This design was run with modified .lib files in place of the original ASAP7 PDK's. Gate delays, capacitances and power were changed (see the excerpt below), so these are not the results of the original ASAP7. The PDK's .lef, .gds and wire RC files are unchanged.

<file path="src/rtl/child_dispatch_sequencer.sv">
// Issues one start pulse at a time to NUM_CHILD children in index order, waiting
// for each child's done and aborting the whole sequence if any child times out.
module child_dispatch_sequencer #(
    parameter int NUM_CHILD      = 5,
    parameter int TIMEOUT_CYCLES = 255,
    parameter int CNT_W          = 8,
    parameter int IDX_W          = (NUM_CHILD > 1) ? $clog2(NUM_CHILD) : 1
) (
    input  logic                 clk,
    input  logic                 rst,
    input  logic                 start_i,
    output logic                 busy_o,
    output logic [NUM_CHILD-1:0] child_start_o,
    input  logic [NUM_CHILD-1:0] child_done_i,
    output logic [IDX_W-1:0]     active_idx_o,
    output logic                 done_o,
    output logic                 err_o,
    output logic [IDX_W-1:0]     err_idx_o
);

    localparam logic [1:0] S_IDLE   = 2'd0;
    localparam logic [1:0] S_ISSUE  = 2'd1;
    localparam logic [1:0] S_WAIT   = 2'd2;
    localparam logic [1:0] S_FINISH = 2'd3;

    localparam logic [IDX_W-1:0] LAST_IDX  = IDX_W'(NUM_CHILD - 1);
    localparam logic [CNT_W-1:0] TIMER_MAX = CNT_W'(TIMEOUT_CYCLES - 1);

    logic [1:0]           state_q, state_d;
    logic [IDX_W-1:0]     idx_q, idx_d;
    logic [CNT_W-1:0]     timer_q, timer_d;
    logic                 err_q, err_d;
    logic [IDX_W-1:0]     err_idx_q, err_idx_d;
    logic                 busy_q, busy_d;
    logic                 done_q, done_d;
    logic [NUM_CHILD-1:0] child_start_q, child_start_d;

    always_comb begin
        state_d   = state_q;
        idx_d     = idx_q;
        timer_d   = timer_q;
        err_d     = err_q;
        err_idx_d = err_idx_q;
        case (state_q)
            S_IDLE: begin
                if (start_i) begin
                    idx_d     = '0;
                    err_d     = 1'b0;
                    err_idx_d = '0;
                    state_d   = S_ISSUE;
                end
            end
            S_ISSUE: begin
                timer_d = '0;
                state_d = S_WAIT;
            end
            S_WAIT: begin
                // A done on the awaited child takes priority over the final timeout cycle.
                if (child_done_i[idx_q]) begin
                    if (idx_q == LAST_IDX) begin
                        state_d = S_FINISH;
                    end else begin
                        idx_d   = idx_q + 1'b1;
                        state_d = S_ISSUE;
                    end
                end else if (timer_q == TIMER_MAX) begin
                    err_d     = 1'b1;
                    err_idx_d = idx_q;
                    state_d   = S_FINISH;
                end else begin
                    timer_d = timer_q + 1'b1;
                end
            end
            S_FINISH: begin
                state_d = S_IDLE;
            end
            default: begin
                state_d = S_IDLE;
            end
        endcase
    end

    // Outputs are registered from the next state so they line up with the state they describe.
    always_comb begin
        busy_d        = (state_d != S_IDLE);
        done_d        = (state_d == S_FINISH);
        child_start_d = '0;
        if (state_d == S_ISSUE) begin
            child_start_d = NUM_CHILD'(1) << idx_d;
        end
    end

    always_ff @(posedge clk) begin
        if (rst) begin
            state_q       <= S_IDLE;
            idx_q         <= '0;
            timer_q       <= '0;
            err_q         <= 1'b0;
            err_idx_q     <= '0;
            busy_q        <= 1'b0;
            done_q        <= 1'b0;
            child_start_q <= '0;
        end else begin
            state_q       <= state_d;
            idx_q         <= idx_d;
            timer_q       <= timer_d;
            err_q         <= err_d;
            err_idx_q     <= err_idx_d;
            busy_q        <= busy_d;
            done_q        <= done_d;
            child_start_q <= child_start_d;
        end
    end

    assign busy_o        = busy_q;
    assign done_o        = done_q;
    assign err_o         = err_q;
    assign err_idx_o     = err_idx_q;
    assign active_idx_o  = idx_q;
    assign child_start_o = child_start_q;

endmodule

</file>
<file path="config.mk">
export PLATFORM = asap7
export DESIGN_NAME = child_dispatch_sequencer
export DESIGN_NICKNAME = d
export VERILOG_FILES = /design/src/rtl/child_dispatch_sequencer.sv
export SDC_FILE = /design/constraint.sdc
export NUM_CORES = 1
export LEC_CHECK = 0
export ABC_AREA = 1
export BC_NLDM_LIB_FILES = /design/modified/asap7sc7p5t_AO_RVT_FF_nldm_211120.lib /design/modified/asap7sc7p5t_INVBUF_RVT_FF_nldm_220122.lib /design/modified/asap7sc7p5t_OA_RVT_FF_nldm_211120.lib /design/modified/asap7sc7p5t_SIMPLE_RVT_FF_nldm_211120.lib /design/modified/asap7sc7p5t_SEQ_RVT_FF_nldm_220123.lib
export BUFFER_PORTS_ARGS = -buffer_cell BUFx3_ASAP7_75t_R
export CORE_MARGIN = 0.75
export CORE_UTILIZATION = 38
export CORNER = BC
export DETAILED_ROUTE_END_ITERATION = 8
export PLACE_DENSITY = 0.64
export SYNTH_ARGS = -nofsm -noshare
export SYNTH_HDL_FRONTEND = slang
export SYNTH_SLANG_ARGS = --single-unit
export TNS_END_PERCENT = 50
</file>
<file path="constraint.sdc">
# times in ps, capacitances in fF
create_clock -name clk -period 340 [get_ports clk]
set_clock_uncertainty 15 [all_clocks]
set_input_delay 34 -clock clk [delete_from_list [all_inputs] [get_ports clk]]
set_output_delay 34 -clock clk [all_outputs]
set_load 1 [all_outputs]
</file>
<file path="asap7_excerpts/config.mk">
# Some lines of asap7/config.mk
# A value set with ?= is a default, which the design's own settings replace.
export DONT_USE_CELLS          = *x1p*_ASAP7* *xp*_ASAP7*
export DONT_USE_CELLS          += SDF* ICG*
export IO_PLACER_H             ?= M4
export IO_PLACER_V             ?= M5
export MIN_ROUTING_LAYER       ?= M2
export MIN_CLK_ROUTING_LAYER   ?= M4
export MAX_ROUTING_LAYER       ?= M7
</file>
<file path="asap7_excerpts/tech.lef">
# Some lines of asap7/lef/asap7_tech_1x_201209.lef
LAYER M2
  TYPE ROUTING ;
  DIRECTION HORIZONTAL ;
  WIDTH 0.018 ;
  PITCH 0.045 0.036 ;
END M2
LAYER M3
  TYPE ROUTING ;
  DIRECTION VERTICAL ;
  PITCH 0.036 ;
  WIDTH 0.018 ;
END M3
LAYER M4
  TYPE ROUTING ;
  DIRECTION HORIZONTAL ;
  PITCH 0.048 ;
  WIDTH 0.024 ;
END M4
LAYER M5
  TYPE ROUTING ;
  DIRECTION VERTICAL ;
  PITCH 0.048 ;
  WIDTH 0.024 ;
END M5
LAYER M6
  TYPE ROUTING ;
  DIRECTION HORIZONTAL ;
  PITCH 0.064 ;
  WIDTH 0.032 ;
END M6
LAYER M7
  TYPE ROUTING ;
  DIRECTION VERTICAL ;
  PITCH 0.064 ;
  WIDTH 0.032 ;
  TYPE ROUTING ;
  DIRECTION VERTICAL ;
END M7
# Some lines of asap7/lef/asap7sc7p5t_28_R_1x_220121a.lef
SITE asap7sc7p5t
  CLASS CORE ;
  SIZE 0.054 BY 0.270 ;
END asap7sc7p5t
</file>
<file path="asap7_excerpts/setRC.tcl">
# Some lines of asap7/setRC.tcl
# kohm/um and fF/um, for estimates until the routed wires are extracted.
set_layer_rc -layer M2 -resistance 4.62311E-02 -capacitance 1.84542E-01
set_layer_rc -layer M3 -resistance 3.63251E-02 -capacitance 1.53955E-01
set_layer_rc -layer M4 -resistance 2.03083E-02 -capacitance 1.89434E-01
set_layer_rc -layer M5 -resistance 1.93005E-02 -capacitance 1.71593E-01
set_layer_rc -layer M6 -resistance 1.18619E-02 -capacitance 1.76146E-01
set_layer_rc -layer M7 -resistance 1.25311E-02 -capacitance 1.47030E-01
set_wire_rc -signal -resistance 3.23151E-02 -capacitance 1.73323E-01
set_wire_rc -clock -resistance 5.13971E-02 -capacitance 1.44549E-01
</file>
<file path="asap7_excerpts/modified/cells.lib">
/* modified .lib (not the original values) */
/* An excerpt, not the whole library; the values are the modified ones that the flow read. Cells:
   for some kinds of gate, the type with the most instances after synthesis of the first run. Some
   cells of the worst setup path after synthesis of the first run are included. Delay tables are
   given for some arcs of that path, cut to the rows and columns near its slews and loads. The other
   tables are samples, cut to their first index points. All files have the units and conditions of
   the first. Everything else is left out. */
/* /design/modified/asap7sc7p5t_AO_RVT_FF_nldm_211120.lib (modified) */
library (asap7sc7p5t_AO_RVT_FF_nldm_211120) {
  delay_model : table_lookup;
  capacitive_load_unit (1,ff);
  leakage_power_unit : "1pW";
  time_unit : "1ps";
  voltage_unit : "1V";
  nom_voltage : 0.77;
  lu_table_template (delay_template_7x7_x1) {
    variable_1 : input_net_transition;
    variable_2 : total_output_net_capacitance;
  }
  cell (AO21x1_ASAP7_75t_R) {
    area : 0.08748;
    leakage_power () {
      value : 106.62;
    }
    pin (Y) {
      direction : output;
      function : "(A1 * A2) + (B)";
      max_capacitance : 46.08;
      timing () {
        related_pin : "A1";
        timing_sense : positive_unate;
        timing_type : combinational;
        cell_rise (delay_template_7x7_x1) {
          index_1 ("5, 10, 20");
          index_2 ("0.72, 1.44");
          values ( \
            "19.4427, 23.0294", \
            "20.8271, 24.4197", \
            "23.1192, 26.7775" \
          );
        }
      }
    }
    pin (A1) {
      direction : input;
      capacitance : 0.700609;
    }
    pin (A2) {
      direction : input;
      capacitance : 0.716615;
    }
    pin (B) {
      direction : input;
      capacitance : 0.716943;
    }
  }
}
/* /design/modified/asap7sc7p5t_INVBUF_RVT_FF_nldm_220122.lib (modified) */
library (asap7sc7p5t_INVBUF_RVT_FF_nldm_211120) {
  lu_table_template (delay_template_7x7_x1) {
    variable_1 : input_net_transition;
    variable_2 : total_output_net_capacitance;
  }
  power_lut_template (power_template_7x7_x1) {
    variable_1 : input_transition_time;
    variable_2 : total_output_net_capacitance;
  }
  cell (BUFx2_ASAP7_75t_R) {
    area : 0.0729;
    leakage_power () {
      value : 122.64;
    }
    pin (Y) {
      direction : output;
      function : "A";
      max_capacitance : 92.16;
    }
    pin (A) {
      direction : input;
      capacitance : 0.755925;
    }
  }
  cell (BUFx3_ASAP7_75t_R) {
    area : 0.08748;
    pin (Y) {
      direction : output;
      function : "A";
      max_capacitance : 92.16;
      timing () {
        related_pin : "A";
        timing_sense : positive_unate;
        timing_type : combinational;
        cell_rise (delay_template_7x7_x1) {
          index_1 ("20, 40");
          index_2 ("2.88, 5.76, 11.52");
          values ( \
            "16.9702, 19.7826, 24.8887", \
            "20.4946, 23.3387, 28.5344" \
          );
        }
      }
    }
    pin (A) {
      direction : input;
      capacitance : 0.908502;
    }
  }
  cell (INVx1_ASAP7_75t_R) {
    area : 0.04374;
    leakage_power () {
      value : 41.7487;
    }
    pin (Y) {
      direction : output;
      function : "!A";
      max_capacitance : 46.08;
      timing () {
        related_pin : "A";
        timing_sense : negative_unate;
        timing_type : combinational;
        cell_rise (delay_template_7x7_x1) {
          index_1 ("5, 10, 20, 40");
          index_2 ("0.72, 1.44, 2.88");
          values ( \
            "5.19954, 7.1766, 11.048", \
            "6.6792, 8.86013, 12.7141", \
            "8.7732, 11.6701, 16.235", \
            "11.6984, 15.5401, 21.6551" \
          );
        }
      }
      internal_power () {
        related_pin : "A";
        rise_power (power_template_7x7_x1) {
          index_1 ("5, 10");
          index_2 ("0.72, 1.44, 2.88");
          values ( \
            "0.162359, 0.167214, 0.171199", \
            "0.156323, 0.159246, 0.162204" \
          );
        }
      }
    }
    pin (A) {
      direction : input;
      capacitance : 0.799948;
    }
  }
}
/* /design/modified/asap7sc7p5t_OA_RVT_FF_nldm_211120.lib (modified) */
library (asap7sc7p5t_OA_RVT_FF_nldm_211120) {
  lu_table_template (delay_template_7x7_x1) {
    variable_1 : input_net_transition;
    variable_2 : total_output_net_capacitance;
  }
  power_lut_template (power_template_7x7_x1) {
    variable_1 : input_transition_time;
    variable_2 : total_output_net_capacitance;
  }
  cell (OAI21x1_ASAP7_75t_R) {
    area : 0.11664;
    leakage_power () {
      value : 199.633;
    }
    pin (Y) {
      direction : output;
      function : "(!A1 * !A2) + (!B)";
      max_capacitance : 46.08;
      timing () {
        related_pin : "A2";
        timing_sense : negative_unate;
        timing_type : combinational;
        cell_rise (delay_template_7x7_x1) {
          index_1 ("5, 10, 20, 40");
          index_2 ("1.44, 2.88, 5.76");
          values ( \
            "9.4054, 13.0622, 20.3206", \
            "10.5945, 14.2675, 21.5365", \
            "12.6698, 16.6407, 23.9454", \
            "15.7669, 20.3678, 28.5061" \
          );
        }
      }
      internal_power () {
        related_pin : "B";
        when : "(!A1 * A2)";
        rise_power (power_template_7x7_x1) {
          index_1 ("5, 10");
          index_2 ("0.72, 1.44");
          values ( \
            "0.470748, 0.47985", \
            "0.459842, 0.465335" \
          );
        }
      }
    }
    pin (A1) {
      direction : input;
      capacitance : 1.18964;
    }
    pin (A2) {
      direction : input;
      capacitance : 1.03576;
    }
    pin (B) {
      direction : input;
      capacitance : 1.32373;
    }
  }
}
/* /design/modified/asap7sc7p5t_SIMPLE_RVT_FF_nldm_211120.lib (modified) */
library (asap7sc7p5t_SIMPLE_RVT_FF_nldm_250407) {
  lu_table_template (delay_template_7x7) {
    variable_1 : input_net_transition;
    variable_2 : total_output_net_capacitance;
  }
  cell (AND3x1_ASAP7_75t_R) {
    area : 0.08748;
    cell_leakage_power : 89.6304;
    leakage_power () {
      value : 89.6304;
    }
    pin (Y) {
      direction : output;
      function : "(A * B * C)";
      max_capacitance : 46.08;
      timing () {
        related_pin : "A";
        timing_sense : positive_unate;
        timing_type : combinational;
        cell_rise (delay_template_7x7) {
          index_1 ("10, 20, 40");
          index_2 ("0.72, 1.44");
          values ( \
            "20.6021, 23.686", \
            "23.6175, 26.7175", \
            "27.6792, 30.8103" \
          );
        }
      }
    }
    pin (A) {
      direction : input;
      capacitance : 0.764387;
    }
    pin (B) {
      direction : input;
      capacitance : 0.716563;
    }
    pin (C) {
      direction : input;
      capacitance : 0.755138;
    }
  }
  cell (NAND2x1_ASAP7_75t_R) {
    area : 0.08748;
    cell_leakage_power : 135.822;
    leakage_power () {
      value : 135.822;
    }
    pin (Y) {
      direction : output;
      function : "(!A) + (!B)";
      max_capacitance : 46.08;
      timing () {
        related_pin : "B";
        timing_sense : negative_unate;
        timing_type : combinational;
        cell_fall (delay_template_7x7) {
          index_1 ("10, 20, 40");
          index_2 ("1.44, 2.88, 5.76");
          values ( \
            "11.1047, 15.2716, 23.3426", \
            "13.743, 19.0768, 27.5659", \
            "16.9435, 23.9989, 35.0087" \
          );
        }
      }
    }
    pin (A) {
      direction : input;
      capacitance : 1.17609;
    }
    pin (B) {
      direction : input;
      capacitance : 1.1778;
    }
  }
  cell (NOR2x1_ASAP7_75t_R) {
    area : 0.08748;
    cell_leakage_power : 92.6633;
    leakage_power () {
      value : 92.6633;
    }
    pin (Y) {
      direction : output;
      function : "(!A * !B)";
      max_capacitance : 46.08;
      timing () {
        related_pin : "A";
        timing_sense : negative_unate;
        timing_type : combinational;
        cell_rise (delay_template_7x7) {
          index_1 ("5, 10, 20");
          index_2 ("0.72, 1.44");
          values ( \
            "9.33562, 11.9348", \
            "11.0125, 13.6947", \
            "13.1729, 16.3707" \
          );
        }
      }
    }
    pin (A) {
      direction : input;
      capacitance : 1.01318;
    }
    pin (B) {
      direction : input;
      capacitance : 1.0269;
    }
  }
  cell (OR4x1_ASAP7_75t_R) {
    area : 0.10206;
    cell_leakage_power : 78.5336;
    leakage_power () {
      value : 78.5336;
    }
    pin (Y) {
      direction : output;
      function : "(A) + (B) + (C) + (D)";
      max_capacitance : 46.08;
      timing () {
        related_pin : "A";
        timing_sense : positive_unate;
        timing_type : combinational;
        cell_rise (delay_template_7x7) {
          index_1 ("5, 10");
          index_2 ("0.72, 1.44");
          values ( \
            "8.9615, 10.8118", \
            "10.2419, 12.0945" \
          );
        }
      }
    }
    pin (A) {
      direction : input;
      capacitance : 0.873717;
    }
    pin (B) {
      direction : input;
      capacitance : 0.816148;
    }
    pin (C) {
      direction : input;
      capacitance : 0.814404;
    }
    pin (D) {
      direction : input;
      capacitance : 0.838489;
    }
  }
  cell (XOR2x2_ASAP7_75t_R) {
    area : 0.16038;
    cell_leakage_power : 244.466;
    leakage_power () {
      value : 244.466;
    }
    pin (Y) {
      direction : output;
      function : "(A * !B) + (!A * B)";
      max_capacitance : 92.16;
      timing () {
        related_pin : "A";
        timing_sense : non_unate;
        timing_type : combinational;
        cell_rise (delay_template_7x7) {
          index_1 ("5, 10, 20");
          index_2 ("1.44, 2.88");
          values ( \
            "32.1551, 35.7538", \
            "34.1977, 37.8021", \
            "37.7499, 41.3574" \
          );
        }
      }
    }
    pin (A) {
      direction : input;
      capacitance : 0.995826;
    }
    pin (B) {
      direction : input;
      capacitance : 1.08174;
    }
  }
}
/* /design/modified/asap7sc7p5t_SEQ_RVT_FF_nldm_220123.lib (modified) */
library (asap7sc7p5t_SEQ_RVT_FF_nldm_220123) {
  lu_table_template (delay_template_7x7) {
    variable_1 : input_net_transition;
    variable_2 : total_output_net_capacitance;
  }
  power_lut_template (passive_power_template_7x1) {
    variable_1 : input_transition_time;
  }
  cell (DFFHQNx1_ASAP7_75t_R) {
    area : 0.2916;
    leakage_power () {
      value : 290.847;
    }
    pin (QN) {
      direction : output;
      function : "IQN";
      max_capacitance : 46.08;
      timing () {
        related_pin : "CLK";
        timing_sense : non_unate;
        timing_type : rising_edge;
        cell_fall (delay_template_7x7) {
          index_1 ("5, 10, 20");
          index_2 ("5.76, 11.52, 23.04");
          values ( \
            "53.451, 69.1153, 98.0081", \
            "55.0712, 70.7199, 99.63", \
            "57.9468, 73.6276, 102.507" \
          );
        }
      }
    }
    pin (CLK) {
      direction : input;
      capacitance : 0.464589;
      internal_power () {
        when : "(!D * !QN)";
        fall_power (passive_power_template_7x1) {
          index_1 ("5, 10, 20");
          values ( \
            "0.671543, 0.666122, 0.661298" \
          );
        }
      }
    }
    pin (D) {
      direction : input;
      capacitance : 0.553001;
    }
    ff (IQN,IQNN) {
      clocked_on : "CLK";
      next_state : "!D";
    }
  }
}
</file>
Results with the modified .lib:
Cells and area after synthesis of the first run, for the excerpt's cell types
{"cell_type": "INVx1", "n": 51, "area_um2": 2.231}
{"cell_type": "OAI21x1", "n": 31, "area_um2": 3.616}
{"cell_type": "DFFHQNx1", "n": 24, "area_um2": 6.998}
{"cell_type": "NOR2x1", "n": 18, "area_um2": 1.575}
{"cell_type": "NAND2x1", "n": 15, "area_um2": 1.312}
{"cell_type": "AND3x1", "n": 11, "area_um2": 0.962}
{"cell_type": "OR4x1", "n": 5, "area_um2": 0.510}
{"cell_type": "XOR2x2", "n": 4, "area_um2": 0.642}
{"cell_type": "AO21x1", "n": 2, "area_um2": 0.175}
{"cell_type": "BUFx2", "n": 2, "area_um2": 0.146}
{"cell_type": "BUFx3", "n": 1, "area_um2": 0.087}
{"cell_type": "types not in the excerpt (12)", "n": 26, "area_um2": 2.581}
{"cell_type": "total", "n": 190, "area_um2": 20.835}

Cell delays on the worst setup path before layout of the first run
Ideal clock, no wire load.
{"block": "synth_path_start", "path_type": "reg-to-reg", "launch_clk_at_ps": 0.0}
{"cell_type": "DFFHQNx1", "pins": "CLK -> QN", "edges": "rise -> fall", "in_slew_ps": 0.0, "load_fF": 6.29, "arc_delay_ps": 53.3}
{"cell_type": "AND2x2", "pins": "A -> Y", "edges": "fall -> fall", "in_slew_ps": 43.1, "load_fF": 1.18, "arc_delay_ps": 30.0}
{"cell_type": "OAI21x1", "pins": "A1 -> Y", "edges": "fall -> rise", "in_slew_ps": 9.4, "load_fF": 0.80, "arc_delay_ps": 9.1}
{"cell_type": "INVx1", "pins": "A -> Y", "edges": "rise -> fall", "in_slew_ps": 13.4, "load_fF": 1.04, "arc_delay_ps": 7.5}
{"cell_type": "OAI21x1", "pins": "A2 -> Y", "edges": "fall -> rise", "in_slew_ps": 8.7, "load_fF": 2.72, "arc_delay_ps": 13.6}
{"cell_type": "NAND2x1", "pins": "B -> Y", "edges": "rise -> fall", "in_slew_ps": 23.0, "load_fF": 2.87, "arc_delay_ps": 19.8}
{"cell_type": "OAI21x1", "pins": "A2 -> Y", "edges": "fall -> rise", "in_slew_ps": 26.2, "load_fF": 4.72, "arc_delay_ps": 22.6}
{"cell_type": "BUFx3", "pins": "A -> Y", "edges": "rise -> rise", "in_slew_ps": 35.1, "load_fF": 9.80, "arc_delay_ps": 26.1}
{"cell_type": "AND3x1", "pins": "A -> Y", "edges": "rise -> rise", "in_slew_ps": 22.4, "load_fF": 1.03, "arc_delay_ps": 25.5}
{"cell_type": "OAI21x1", "pins": "A2 -> Y", "edges": "rise -> fall", "in_slew_ps": 13.4, "load_fF": 0.80, "arc_delay_ps": 7.6}
{"cell_type": "INVx1", "pins": "A -> Y", "edges": "fall -> rise", "in_slew_ps": 14.7, "load_fF": 0.55, "arc_delay_ps": 7.1}
{"block": "synth_capture", "arrival_ps": 222.1, "required_ps": 308.9, "path_slack_ps": 86.8}

Results with the modified .lib:
==> results of run 1 <==
## routing by layer
layer	share of wire	vias up	routed length, um	GRT usage
M4	0.076	15	24	0.0110
M1	-	625	-	-
M2	0.46	692	144	0.133
M7	0	-	0	0
M6	0	0	0	0
M3	0.43	58	136	0.0998
M5	0.032	0	10	0.0198
## power by group through the flow
stage	sequential (mW)	clock (mW)	combinational (mW)
floorplan	0.105	0	0.0248
global placement	0.106	0	0.0311
detailed placement	0.106	0	0.0311
CTS	0.102	0.0526	0.0314
global route	0.102	0.0545	0.0329
finish	0.102	0.0511	0.0311
## how the worst max path moves through the flow
stage | start | end | slack (ps) | cells past startpoint
floorplan | active_idx_o[0] | timer_q[2] | 87 | 10
global placement | active_idx_o[0] | timer_q[7] | 69 | 9
detailed placement | active_idx_o[0] | timer_q[3] | 66 | 9
CTS | active_idx_o[0] | timer_q[3] | 67 | 9
global route | active_idx_o[0] | timer_q[2] | 57 | 9
finish | active_idx_o[0] | timer_q[3] | 66 | 9
## state kept, by name, summed over array words and instances, names as in the netlist
register       count
child_start_o      5
done_o             1
err_o              1
err_idx_o          3
state_q            2
active_idx_o       3
timer_q            8
busy_o             1
## logic make-up after synthesis
group                  Yosys count  synth area share
AND/OR/NAND/NOR                 69             0.309
buffers and inverters           58             0.130
AO/OA/AOI/OAI                   34             0.187
flip-flops                      24             0.336
XOR/XNOR                         5            0.0385
## cells in the final DEF (no fill, tap or decap), drive strengths merged
cell / n
AND4: 2
NOR2: 19
OR3: 2
OR4: 5
XOR2: 4
DFFHQN: 24
OR5: 1
AO21: 2
OR2: 2
NOR3: 2
XNOR2: 1
INV: 55
BUF: 27
AND2: 9
OAI21: 31
OA21: 1
AND3: 11
NAND2: 16
## area by class of cell
cell class | count | area, um^2 | area share
multi-input combinational | 108 | 11.1 | 0.454
sequential | 24 | 7.00 | 0.286
inverter | 55 | 2.48 | 0.101
timing repair buffer | 23 | 2.00 | 0.0815
tap | 54 | 1.57 | 0.0642
clock buffer | 4 | 0.335 | 0.0137
## per-stage QoR
stage / utilization / power [mW]
2_1_floorplan: - / 0.130
3_3_place_gp: 0.447 / 0.137
3_5_place_dp: 0.447 / 0.137
4_1_cts: 0.454 / 0.186
5_1_grt: 0.454 / 0.189
6_report: 0.454 / 0.184
## worst reg2reg max path, delay by kind of cell, from the launching register on
family / cells / stage delay, ps
flip-flops: 1 / 62
AND/OR/NAND/NOR: 3 / 93
AO/OA/AOI/OAI: 4 / 80
buffers and inverters: 2 / 17
## timing repair
| item | in CTS | in global routing |
|---|---|---|
| setup endpoints to repair | 0 | 0 |
| hold buffers | 1 | 0 |
| hold endpoints to repair | 2 | 0 |
==> flow_metrics.env, run 1 <==
export IMPL_required_ps=352
export IMPL_ys_seq_area_frac=0.336
export IMPL_r2r_slack_ps=66
export IMPL_grt_ovfl_total=0
export IMPL_rsz0062_at_grt="no"
export IMPL_run_status="finished, final reports clean"
export IMPL_cts_buffer_depth=2
export IMPL_nets=223
export IMPL_syn_area_um2=20.8
export IMPL_pwr_share_seq=0.553
export IMPL_fp_row_count=27
export IMPL_worst_setup_path_end_kind="register"
export IMPL_crit_path_top_delay_cell="DFFHQNx1"
export IMPL_post_route_drc_count=0
export IMPL_cp_start_kind="register"
export IMPL_fmax_ghz=3.64
export IMPL_die_h_um=8.90
export IMPL_ant_nets=0
export IMPL_cts_tree="done"
export IMPL_hpwl_um=251
export IMPL_path_max_fanout=15
export IMPL_clock_sinks=24
export IMPL_yosys_area_top_type="DFFHQNx1"
export IMPL_dr_pass1_iters=2
export IMPL_routabilityCongestion=0.540
export IMPL_holdCritPathClass="in -> reg"
export IMPL_synth_top_area_frac=0.336
export IMPL_fp_dieW_um=8.90
export IMPL_fp_coreArea_um2=53.9
export IMPL_peakVddDrop_mv=1.79
export IMPL_post_cts_resized=0
export IMPL_cap_violations=0
export IMPL_wl_um=316
export IMPL_grt_max_degree=16
export IMPL_synth_net_count=198
export IMPL_diodes=0
export IMPL_pre_cts_ws_ps=66.3
export IMPL_track_usage=0.0541
export IMPL_syn_area_per_cell_um2=0.110
export IMPL_yosysWarnings=1
export IMPL_num_vias=1390
export IMPL_placed_area_um2=24.1
export IMPL_area_growth_syn_to_layout_pct=17.6
export IMPL_p_comb_frac=0.169
export IMPL_cp_data_arrival_time_ps=287
export IMPL_start_util=0.386
export IMPL_worstMarginPinSlew_ps=138
export IMPL_drv_slew=0
export IMPL_layout_setup_ws_ps=65.6
export IMPL_synth_seq_cells=24
export IMPL_yosys_cell_types_count=23
export IMPL_setup_viol=0
export IMPL_syn_inst=190
export IMPL_hold_end="active_idx_o[1]"
export IMPL_routed_via_density=5.19
export IMPL_drive_above_1_share=0.234
export IMPL_max_stage_delay_ps=62
export IMPL_period_needed_ps=274
export IMPL_whs_ps=2.14
export IMPL_dp_cells=263
export IMPL_swShare=0.294
export IMPL_clock_latency_ps=35
export IMPL_routedWlPerCell_um=1.18
export IMPL_worstHoldStart="rst"
export IMPL_fin_crit_sh=0.807
export IMPL_path_class="reg -> reg"
export IMPL_p_per_area_nw_per_um2=7500
export IMPL_drt_iter0_drc=14
export IMPL_critPathMostFrequentCell="OAI21x1"
export IMPL_p_sw_uw=54.0
export IMPL_reg2reg_depth=9
export IMPL_postCtsSetupBuffers=0
export IMPL_fill_cells=316
export IMPL_leakage_nw=26.1
export IMPL_fin_area_um2=24.5
export IMPL_cp_cell_sequence="AND2x2 -> OAI21x1 -> INVx1 -> OAI21x1 -> NAND2x1 -> OAI21x1 -> AND3x1 -> OAI21x1 -> INVx1"
export IMPL_io_buffers=21
export IMPL_synthTopCellsByCount="51 x INVx1, 31 x OAI21x1, 24 x DFFHQNx1"
export IMPL_die_area_um2=79.3
export IMPL_postSynth_asyncResetShare=0
export IMPL_ioPinCount=22
export IMPL_max_slew_margin=0.570
export IMPL_path_buf_inv=2
export IMPL_worstHoldPathCells=3
export IMPL_synth_area_leaders="DFFHQNx1 34%, OAI21x1 17%, INVx1 11%"
export IMPL_hold_viol_final=0
export IMPL_cts_root_buffer="BUFx2"
export IMPL_worstReg2RegEnd="timer_q[3]"
export IMPL_final_cell_count_no_fill=268
export IMPL_p_clk_frac=0.278
export IMPL_cts_inserted_buffers=3
export IMPL_internal_power_uw=130
export IMPL_cpLargestDelayFamily="simple AND/OR/NAND/NOR gates"
export IMPL_htree_levels=1
export IMPL_first_global_vias=1322
export IMPL_clkSlewWorstSetupHoldPaths_ps=28
export IMPL_synth_main_ff_cell="DFFHQNx1"
export IMPL_setup_tns_final_ps=0
export IMPL_grt_pass1_wl_um=554
export IMPL_rr_startpoint="active_idx_o[0]"
export IMPL_yosysMostFrequentCell="INVx1"
No activity file was read; power rests on OpenSTA's default activity.
==> run 2: changes to the inputs <==
--- a/config.mk
+++ b/config.mk
@@ -5,14 +5,14 @@
 export SDC_FILE = /design/constraint.sdc
 export NUM_CORES = 1
 export LEC_CHECK = 0
-export ABC_AREA = 1
+export ABC_AREA = 0
 export BC_NLDM_LIB_FILES = /design/modified/asap7sc7p5t_AO_RVT_FF_nldm_211120.lib /design/modified/asap7sc7p5t_INVBUF_RVT_FF_nldm_220122.lib /design/modified/asap7sc7p5t_OA_RVT_FF_nldm_211120.lib /design/modified/asap7sc7p5t_SIMPLE_RVT_FF_nldm_211120.lib /design/modified/asap7sc7p5t_SEQ_RVT_FF_nldm_220123.lib
 export BUFFER_PORTS_ARGS = -buffer_cell BUFx3_ASAP7_75t_R
 export CORE_MARGIN = 0.75
 export CORE_UTILIZATION = 38
 export CORNER = BC
 export DETAILED_ROUTE_END_ITERATION = 8
-export PLACE_DENSITY = 0.64
+export PLACE_DENSITY = 0.67
 export SYNTH_ARGS = -nofsm -noshare
 export SYNTH_HDL_FRONTEND = slang
 export SYNTH_SLANG_ARGS = --single-unit
==> constraint.sdc (replaced) <==
# times in ps, capacitances in fF
create_clock -name clk -period 245 [get_ports clk]
set_clock_uncertainty 15 [all_clocks]
set_input_delay 24.5 -clock clk [delete_from_list [all_inputs] [get_ports clk]]
set_output_delay 24.5 -clock clk [all_outputs]
set_load 1 [all_outputs]
Results with the modified .lib:
==> run 2 against run 1 <==
The run now ends with setup timing unresolved. Non-clock buffer count increased by 26. Utilization increased by 6.5 points. Via count decreased by 0.14%. Total power increased by 47%. Synthesized cell count decreased by 24%. Die area decreased by 12%. Routed wire length increased by 7.6%. Sequential share of layout area increased by 0.57 points. Area after synthesis decreased by 14%. Combinational power increased by 88%. Worst setup slack got worse by 71 ps. Final area decreased by 2.0%. Highest routed layer unchanged.
==> flow_metrics.env, run 2 <==
export IMPL_fill_cells=243
export IMPL_routabilityCongestion=0.513
export IMPL_dp_cells=238
export IMPL_postSynth_asyncResetShare=0
export IMPL_drive_above_1_share=0.508
export IMPL_synth_net_count=152
export IMPL_yosysMostFrequentCell="DFFHQNx1"
export IMPL_holdCritPathClass="in -> reg"
export IMPL_p_per_area_nw_per_um2=11300
export IMPL_hold_viol_final=0
export IMPL_clock_sinks=24
export IMPL_worst_setup_path_end_kind="register"
export IMPL_synth_top_area_frac=0.390
export IMPL_run_status="finished, violations left"
export IMPL_path_class="reg -> reg"
export IMPL_fp_coreArea_um2=46.3
export IMPL_post_route_drc_count=0
export IMPL_fp_dieW_um=8.37
export IMPL_worstMarginPinSlew_ps=59.7
export IMPL_rsz0062_at_grt="yes"
export IMPL_wl_um=340
export IMPL_routedWlPerCell_um=1.39
export IMPL_clock_latency_ps=36
export IMPL_cp_data_arrival_time_ps=258
export IMPL_io_buffers=21
export IMPL_pre_cts_ws_ps=-10.7
export IMPL_track_usage=0.0669
export IMPL_path_max_fanout=6
export IMPL_violations="setup timing"
export IMPL_nets=204
export IMPL_leakage_nw=27.7
export IMPL_synth_seq_cells=24
export IMPL_synthTopCellsByCount="24 x DFFHQNx1, 20 x INVx1, 16 x AND2x2"
export IMPL_ant_nets=0
export IMPL_area_growth_syn_to_layout_pct=34.0
export IMPL_hpwl_um=275
export IMPL_cts_root_buffer="BUFx2"
export IMPL_fmax_ghz=3.99
export IMPL_r2r_slack_ps=-5
export IMPL_syn_inst=144
export IMPL_multi_input_area_um2=9.97
export IMPL_yosys_cell_types_count=24
export IMPL_synth_main_ff_cell="DFFHQNx1"
export IMPL_grt_pass1_wl_um=595
export IMPL_fin_crit_sh=1.02
export IMPL_synth_area_leaders="DFFHQNx1 39%, AND2x2 7.8%, AND3x1 6.3%"
export IMPL_setup_viol=8
export IMPL_peakVddDrop_mv=2.33
export IMPL_cap_violations=0
export IMPL_required_ps=252
export IMPL_ys_seq_area_frac=0.390
export IMPL_largest_register="timer_q"
export IMPL_largest_reg_flops=8
export IMPL_clkSlewWorstSetupHoldPaths_ps=28
export IMPL_layout_common_cells="45 x BUFx3, 24 x DFFHQNx1, 20 x INVx1"
export IMPL_cts_inserted_buffers=3
export IMPL_grt_max_degree=14
export IMPL_diodes=0
export IMPL_ioPinCount=22
export IMPL_htree_levels=1
export IMPL_finalPower_uw=271
export IMPL_num_vias=1388
export IMPL_final_cell_count_no_fill=245
export IMPL_max_slew_margin=0.813
export IMPL_period_needed_ps=250
export IMPL_whs_ps=9.44
export IMPL_cts_buffer_depth=2
export IMPL_final_util=0.519
export IMPL_layout_commonest_cell="BUFx3"
export IMPL_syn_area_per_cell_um2=0.125
export IMPL_start_util=0.387
export IMPL_syn_area_um2=17.9
export IMPL_grt_ovfl_total=0
export IMPL_drv_slew=0
export IMPL_dr_pass1_iters=2
export IMPL_yosys_area_top_type="DFFHQNx1"
export IMPL_seq_area_um2=7.00
export IMPL_routed_via_density=5.67
export IMPL_yosysWarnings=1
export IMPL_die_h_um=8.37
export IMPL_die_area_um2=70.0
export IMPL_fp_row_count=25
export IMPL_first_global_vias=1396
export IMPL_cts_tree="done"
export IMPL_drt_iter0_drc=21
export IMPL_layout_setup_ws_ps=-5.34
export IMPL_cp_start_kind="register"
## run 2: changes by cell type after synthesis, sizes merged, moves of 4 or more
cell,change
AOI21,+5
NAND2,-13
OA21,+7
AND2,+8
XOR2,-4
INV,-34
NOR2,-11
OAI21,-25
OA211,+4
AO21,+6
## run 2: through the flow
stage,setup TNS [ps],cell area [um^2]
final,-20.7,24.0
after global placement,-39.5,23.2
after CTS,-17.7,23.9
after global routing,-126,24.0
after floorplan,-123,17.9
after detailed placement,-62.8,23.2
## run 2: repair_timing
| item | CTS | global route |
|---|---|---|
| pin swaps | 6 | 6 |
| gates resized for setup | 3 | 1 |
| endpoints found under the setup margin | 11 | 20 |
| hold buffers | 3 | 0 |
| hold endpoints to repair | 4 | 0 |
| setup buffers | 0 | 0 |
## run 2: worst max-delay path, cell delays in order, from the launching register on
cell      delay [ps]
DFFHQNx1          52
BUFx3             20
INVx4              6
AO21x2            32
AOI22x1           28
AOI21x1           17
BUFx3             21
OR3x4             31
AOI21x1           14
## run 2: power breakdown
group          switching, mW  total [mW]  internal, mW
Sequential           0.00227       0.142         0.140
Clock                 0.0429      0.0702        0.0273
Combinational         0.0314      0.0585        0.0270
Total                 0.0766       0.271         0.194
## run 2: cell families after synthesis
| logic type | count (synthesis) | synth area share |
|---|---|---|
| AND/OR/NAND/NOR | 65 | 0.347 |
| buffers and inverters | 23 | 0.0699 |
| flip-flops | 24 | 0.390 |
| AO/OA/AOI/OAI | 32 | 0.193 |
## run 2: worst paths after layout
kind / from / to / cells after the start
worst max-delay path: active_idx_o[1] / timer_q[2] / 8
worst min-delay path: start_i / child_start_o[0] / 3
worst max register to register: active_idx_o[1] / timer_q[2] / 8
worst min register to register: err_idx_o[0] / err_idx_o[0] / 2
## run 2: layout make-up
type | count | share of cell area
multi-input combinational | 97 | 0.415
inverter | 21 | 0.0400
sequential | 24 | 0.291
clock buffer | 4 | 0.0140
timing repair buffer | 49 | 0.179
tap | 50 | 0.0607
## run 2: layer usage
layer / up-vias / wire length, um / GRT usage
M1: 594 / - / -
M2: 716 / 142 / 0.153
M3: 65 / 165 / 0.135
M4: 13 / 25 / 0.0182
M5: 0 / 7 / 0.0166
M6: 0 / 0 / 0
M7: - / 0 / 0
==> run 3: changes to the inputs <==
--- a/config.mk
+++ b/config.mk
@@ -13,6 +13,7 @@
 export CORNER = BC
 export DETAILED_ROUTE_END_ITERATION = 8
 export PLACE_DENSITY = 0.67
+export SETUP_SLACK_MARGIN = 2.0
 export SYNTH_ARGS = -nofsm -noshare
 export SYNTH_HDL_FRONTEND = slang
 export SYNTH_SLANG_ARGS = --single-unit
Results with the modified .lib:
==> run 3 against run 2 <==
The run still ends with setup timing unresolved. Sequential power is essentially flat. Final area shrank 0.42%. Non-clock buffer count grew 2. Routed wire length grew 1.2%. Flip-flop and latch count is the same. Clock-buffer cell count shrank 1. Clock power shrank 19%. Via count grew 3.1%. First-iteration DRC count grew 62%. Cell count grew 0.41%. Critical endpoint unchanged.
==> flow_metrics.env, run 3 (same netlist as run 2, synthesis figures left out) <==
export IMPL_rsz0062_at_grt="yes"
export IMPL_worstReg2RegEnd="timer_q[2]"
export IMPL_p_sw_uw=73.6
export IMPL_area_growth_syn_to_layout_pct=33.4
export IMPL_clkSlewWorstSetupHoldPaths_ps=26
export IMPL_die_h_um=8.37
export IMPL_reg2reg_depth=8
export IMPL_ioPinCount=22
export IMPL_drv_slew=0
export IMPL_fin_area_um2=23.9
export IMPL_fin_crit_sh=1.02
export IMPL_leakage_nw=27.7
export IMPL_p_clk_frac=0.220
export IMPL_peakVddDrop_mv=2.11
export IMPL_cp_startpoint="active_idx_o[1]"
export IMPL_r2r_slack_ps=-4
export IMPL_track_usage=0.0656
export IMPL_cts_inserted_buffers=3
export IMPL_dr_pass1_iters=3
export IMPL_drive_above_1_share=0.515
export IMPL_htree_levels=1
export IMPL_routabilityCongestion=0.499
export IMPL_layout_setup_ws_ps=-3.86
export IMPL_cp_data_arrival_time_ps=257
export IMPL_p_per_area_nw_per_um2=10800
export IMPL_hpwl_um=279
export IMPL_layout_common_cells="46 x BUFx3, 24 x DFFHQNx1, 20 x INVx1"
export IMPL_internal_power_uw=184
export IMPL_required_ps=253
export IMPL_post_route_drc_count=0
export IMPL_diodes=0
export IMPL_path_class="reg -> reg"
export IMPL_pwr_share_seq=0.549
export IMPL_largest_register="timer_q"
export IMPL_holdCritPathClass="in -> reg"
export IMPL_clock_sinks=24
export IMPL_hold_viol_final=0
export IMPL_first_global_vias=1379
export IMPL_cts_tree="done"
export IMPL_worstHoldStart="start_i"
export IMPL_run_status="finished, violations left"
export IMPL_num_vias=1431
export IMPL_fmax_ghz=4.02
export IMPL_drt_iter0_drc=34
export IMPL_cap_violations=0
export IMPL_largest_reg_flops=8
export IMPL_cts_root_buffer="BUFx2"
export IMPL_routed_via_density=5.82
export IMPL_setup_viol=5
export IMPL_cp_start_kind="register"
export IMPL_grt_max_degree=13
export IMPL_p_comb_frac=0.231
export IMPL_fp_coreArea_um2=46.3
export IMPL_postCtsSetupBuffers=0
export IMPL_cts_buffer_depth=2
export IMPL_layout_commonest_cell="BUFx3"
export IMPL_finalPower_uw=258
export IMPL_violations="setup timing"
export IMPL_max_slew_margin=0.867
export IMPL_nets=206
export IMPL_rr_startpoint="active_idx_o[1]"
export IMPL_io_buffers=21
export IMPL_wl_um=344
export IMPL_hold_end="child_start_o[0]"
export IMPL_path_max_fanout=11
export IMPL_worstHoldPathCells=3
export IMPL_swShare=0.286
export IMPL_fp_row_count=25
export IMPL_grt_pass1_wl_um=577
export IMPL_die_area_um2=70.0
export IMPL_clock_latency_ps=35
export IMPL_start_util=0.387
export IMPL_fp_dieW_um=8.37
export IMPL_period_needed_ps=249
export IMPL_worstMarginPinSlew_ps=42.7
export IMPL_ant_nets=0
export IMPL_placed_area_um2=23.4
export IMPL_routedWlPerCell_um=1.40
export IMPL_worst_setup_path_end_kind="register"
export IMPL_grt_ovfl_total=0
[run 3: layout make-up]
class	count	area (um^2)
clock buffer	3	0.219
fill	241	22.4
inverter	21	0.962
multi-input combinational	97	9.75
sequential	24	7.00
tap	50	1.46
timing repair buffer	51	4.53
[run 3: through the flow]
stage                     std cells  setup WS (ps)  utilization  setup TNS [ps]  hold WS, ps
after CTS                       245          -3.90        0.514           -16.5         1.08
after global routing            246          -10.8        0.517           -66.4         10.9
after detailed placement        240          -8.01        0.506           -43.5         26.3
final                           246          -3.86        0.517           -11.5         10.7
after global placement          240          -5.55        0.506           -27.2         26.2
after floorplan                 144          -17.6            -            -123         7.05
[run 3: timing repair]
item                                    CTS  global route
endpoints found under the setup margin    8            17
hold buffers                              2             1
gates resized for setup                   1             4
pin swaps                                 2             5
endpoints found under the hold margin     4             1
[run 3: per-layer routing]
metal  routed length, um  track usage  up-vias
M7                     0            0        -
M6                     0            0        0
M5                    12       0.0274        0
M4                    30       0.0218       15
M3                   166        0.127       65
M2                   135        0.144      752
M1                     -            -      599
[run 3: worst max path at each step]
stage                                  end  slack [ps]  cells after the start
final                           timer_q[2]          -4                      8
after global routing            timer_q[2]         -11                      8
after CTS                       timer_q[2]          -4                      8
after detailed placement  child_start_o[2]          -8                      8
after global placement    child_start_o[2]          -6                      8
after floorplan                 timer_q[7]         -18                      8
[run 3: power by group through the flow]
stage | Combinational (mW) | Clock [mW] | Sequential [mW]
2_1_floorplan | 0.0365 | 0 | 0.148
3_3_place_gp | 0.0575 | 0 | 0.147
3_5_place_dp | 0.0581 | 0 | 0.147
4_1_cts | 0.0590 | 0.0582 | 0.141
5_1_grt | 0.0622 | 0.0615 | 0.142
6_report | 0.0595 | 0.0567 | 0.141
[run 3: critical path: stages, from the launching register on]
cell and delay [ps]:
DFFHQNx1 52, BUFx3 20, INVx4 6, AO21x2 31, AOI22x1 26, AOI21x1 20
BUFx6f 21, OR3x4 31, AOI21x1 14
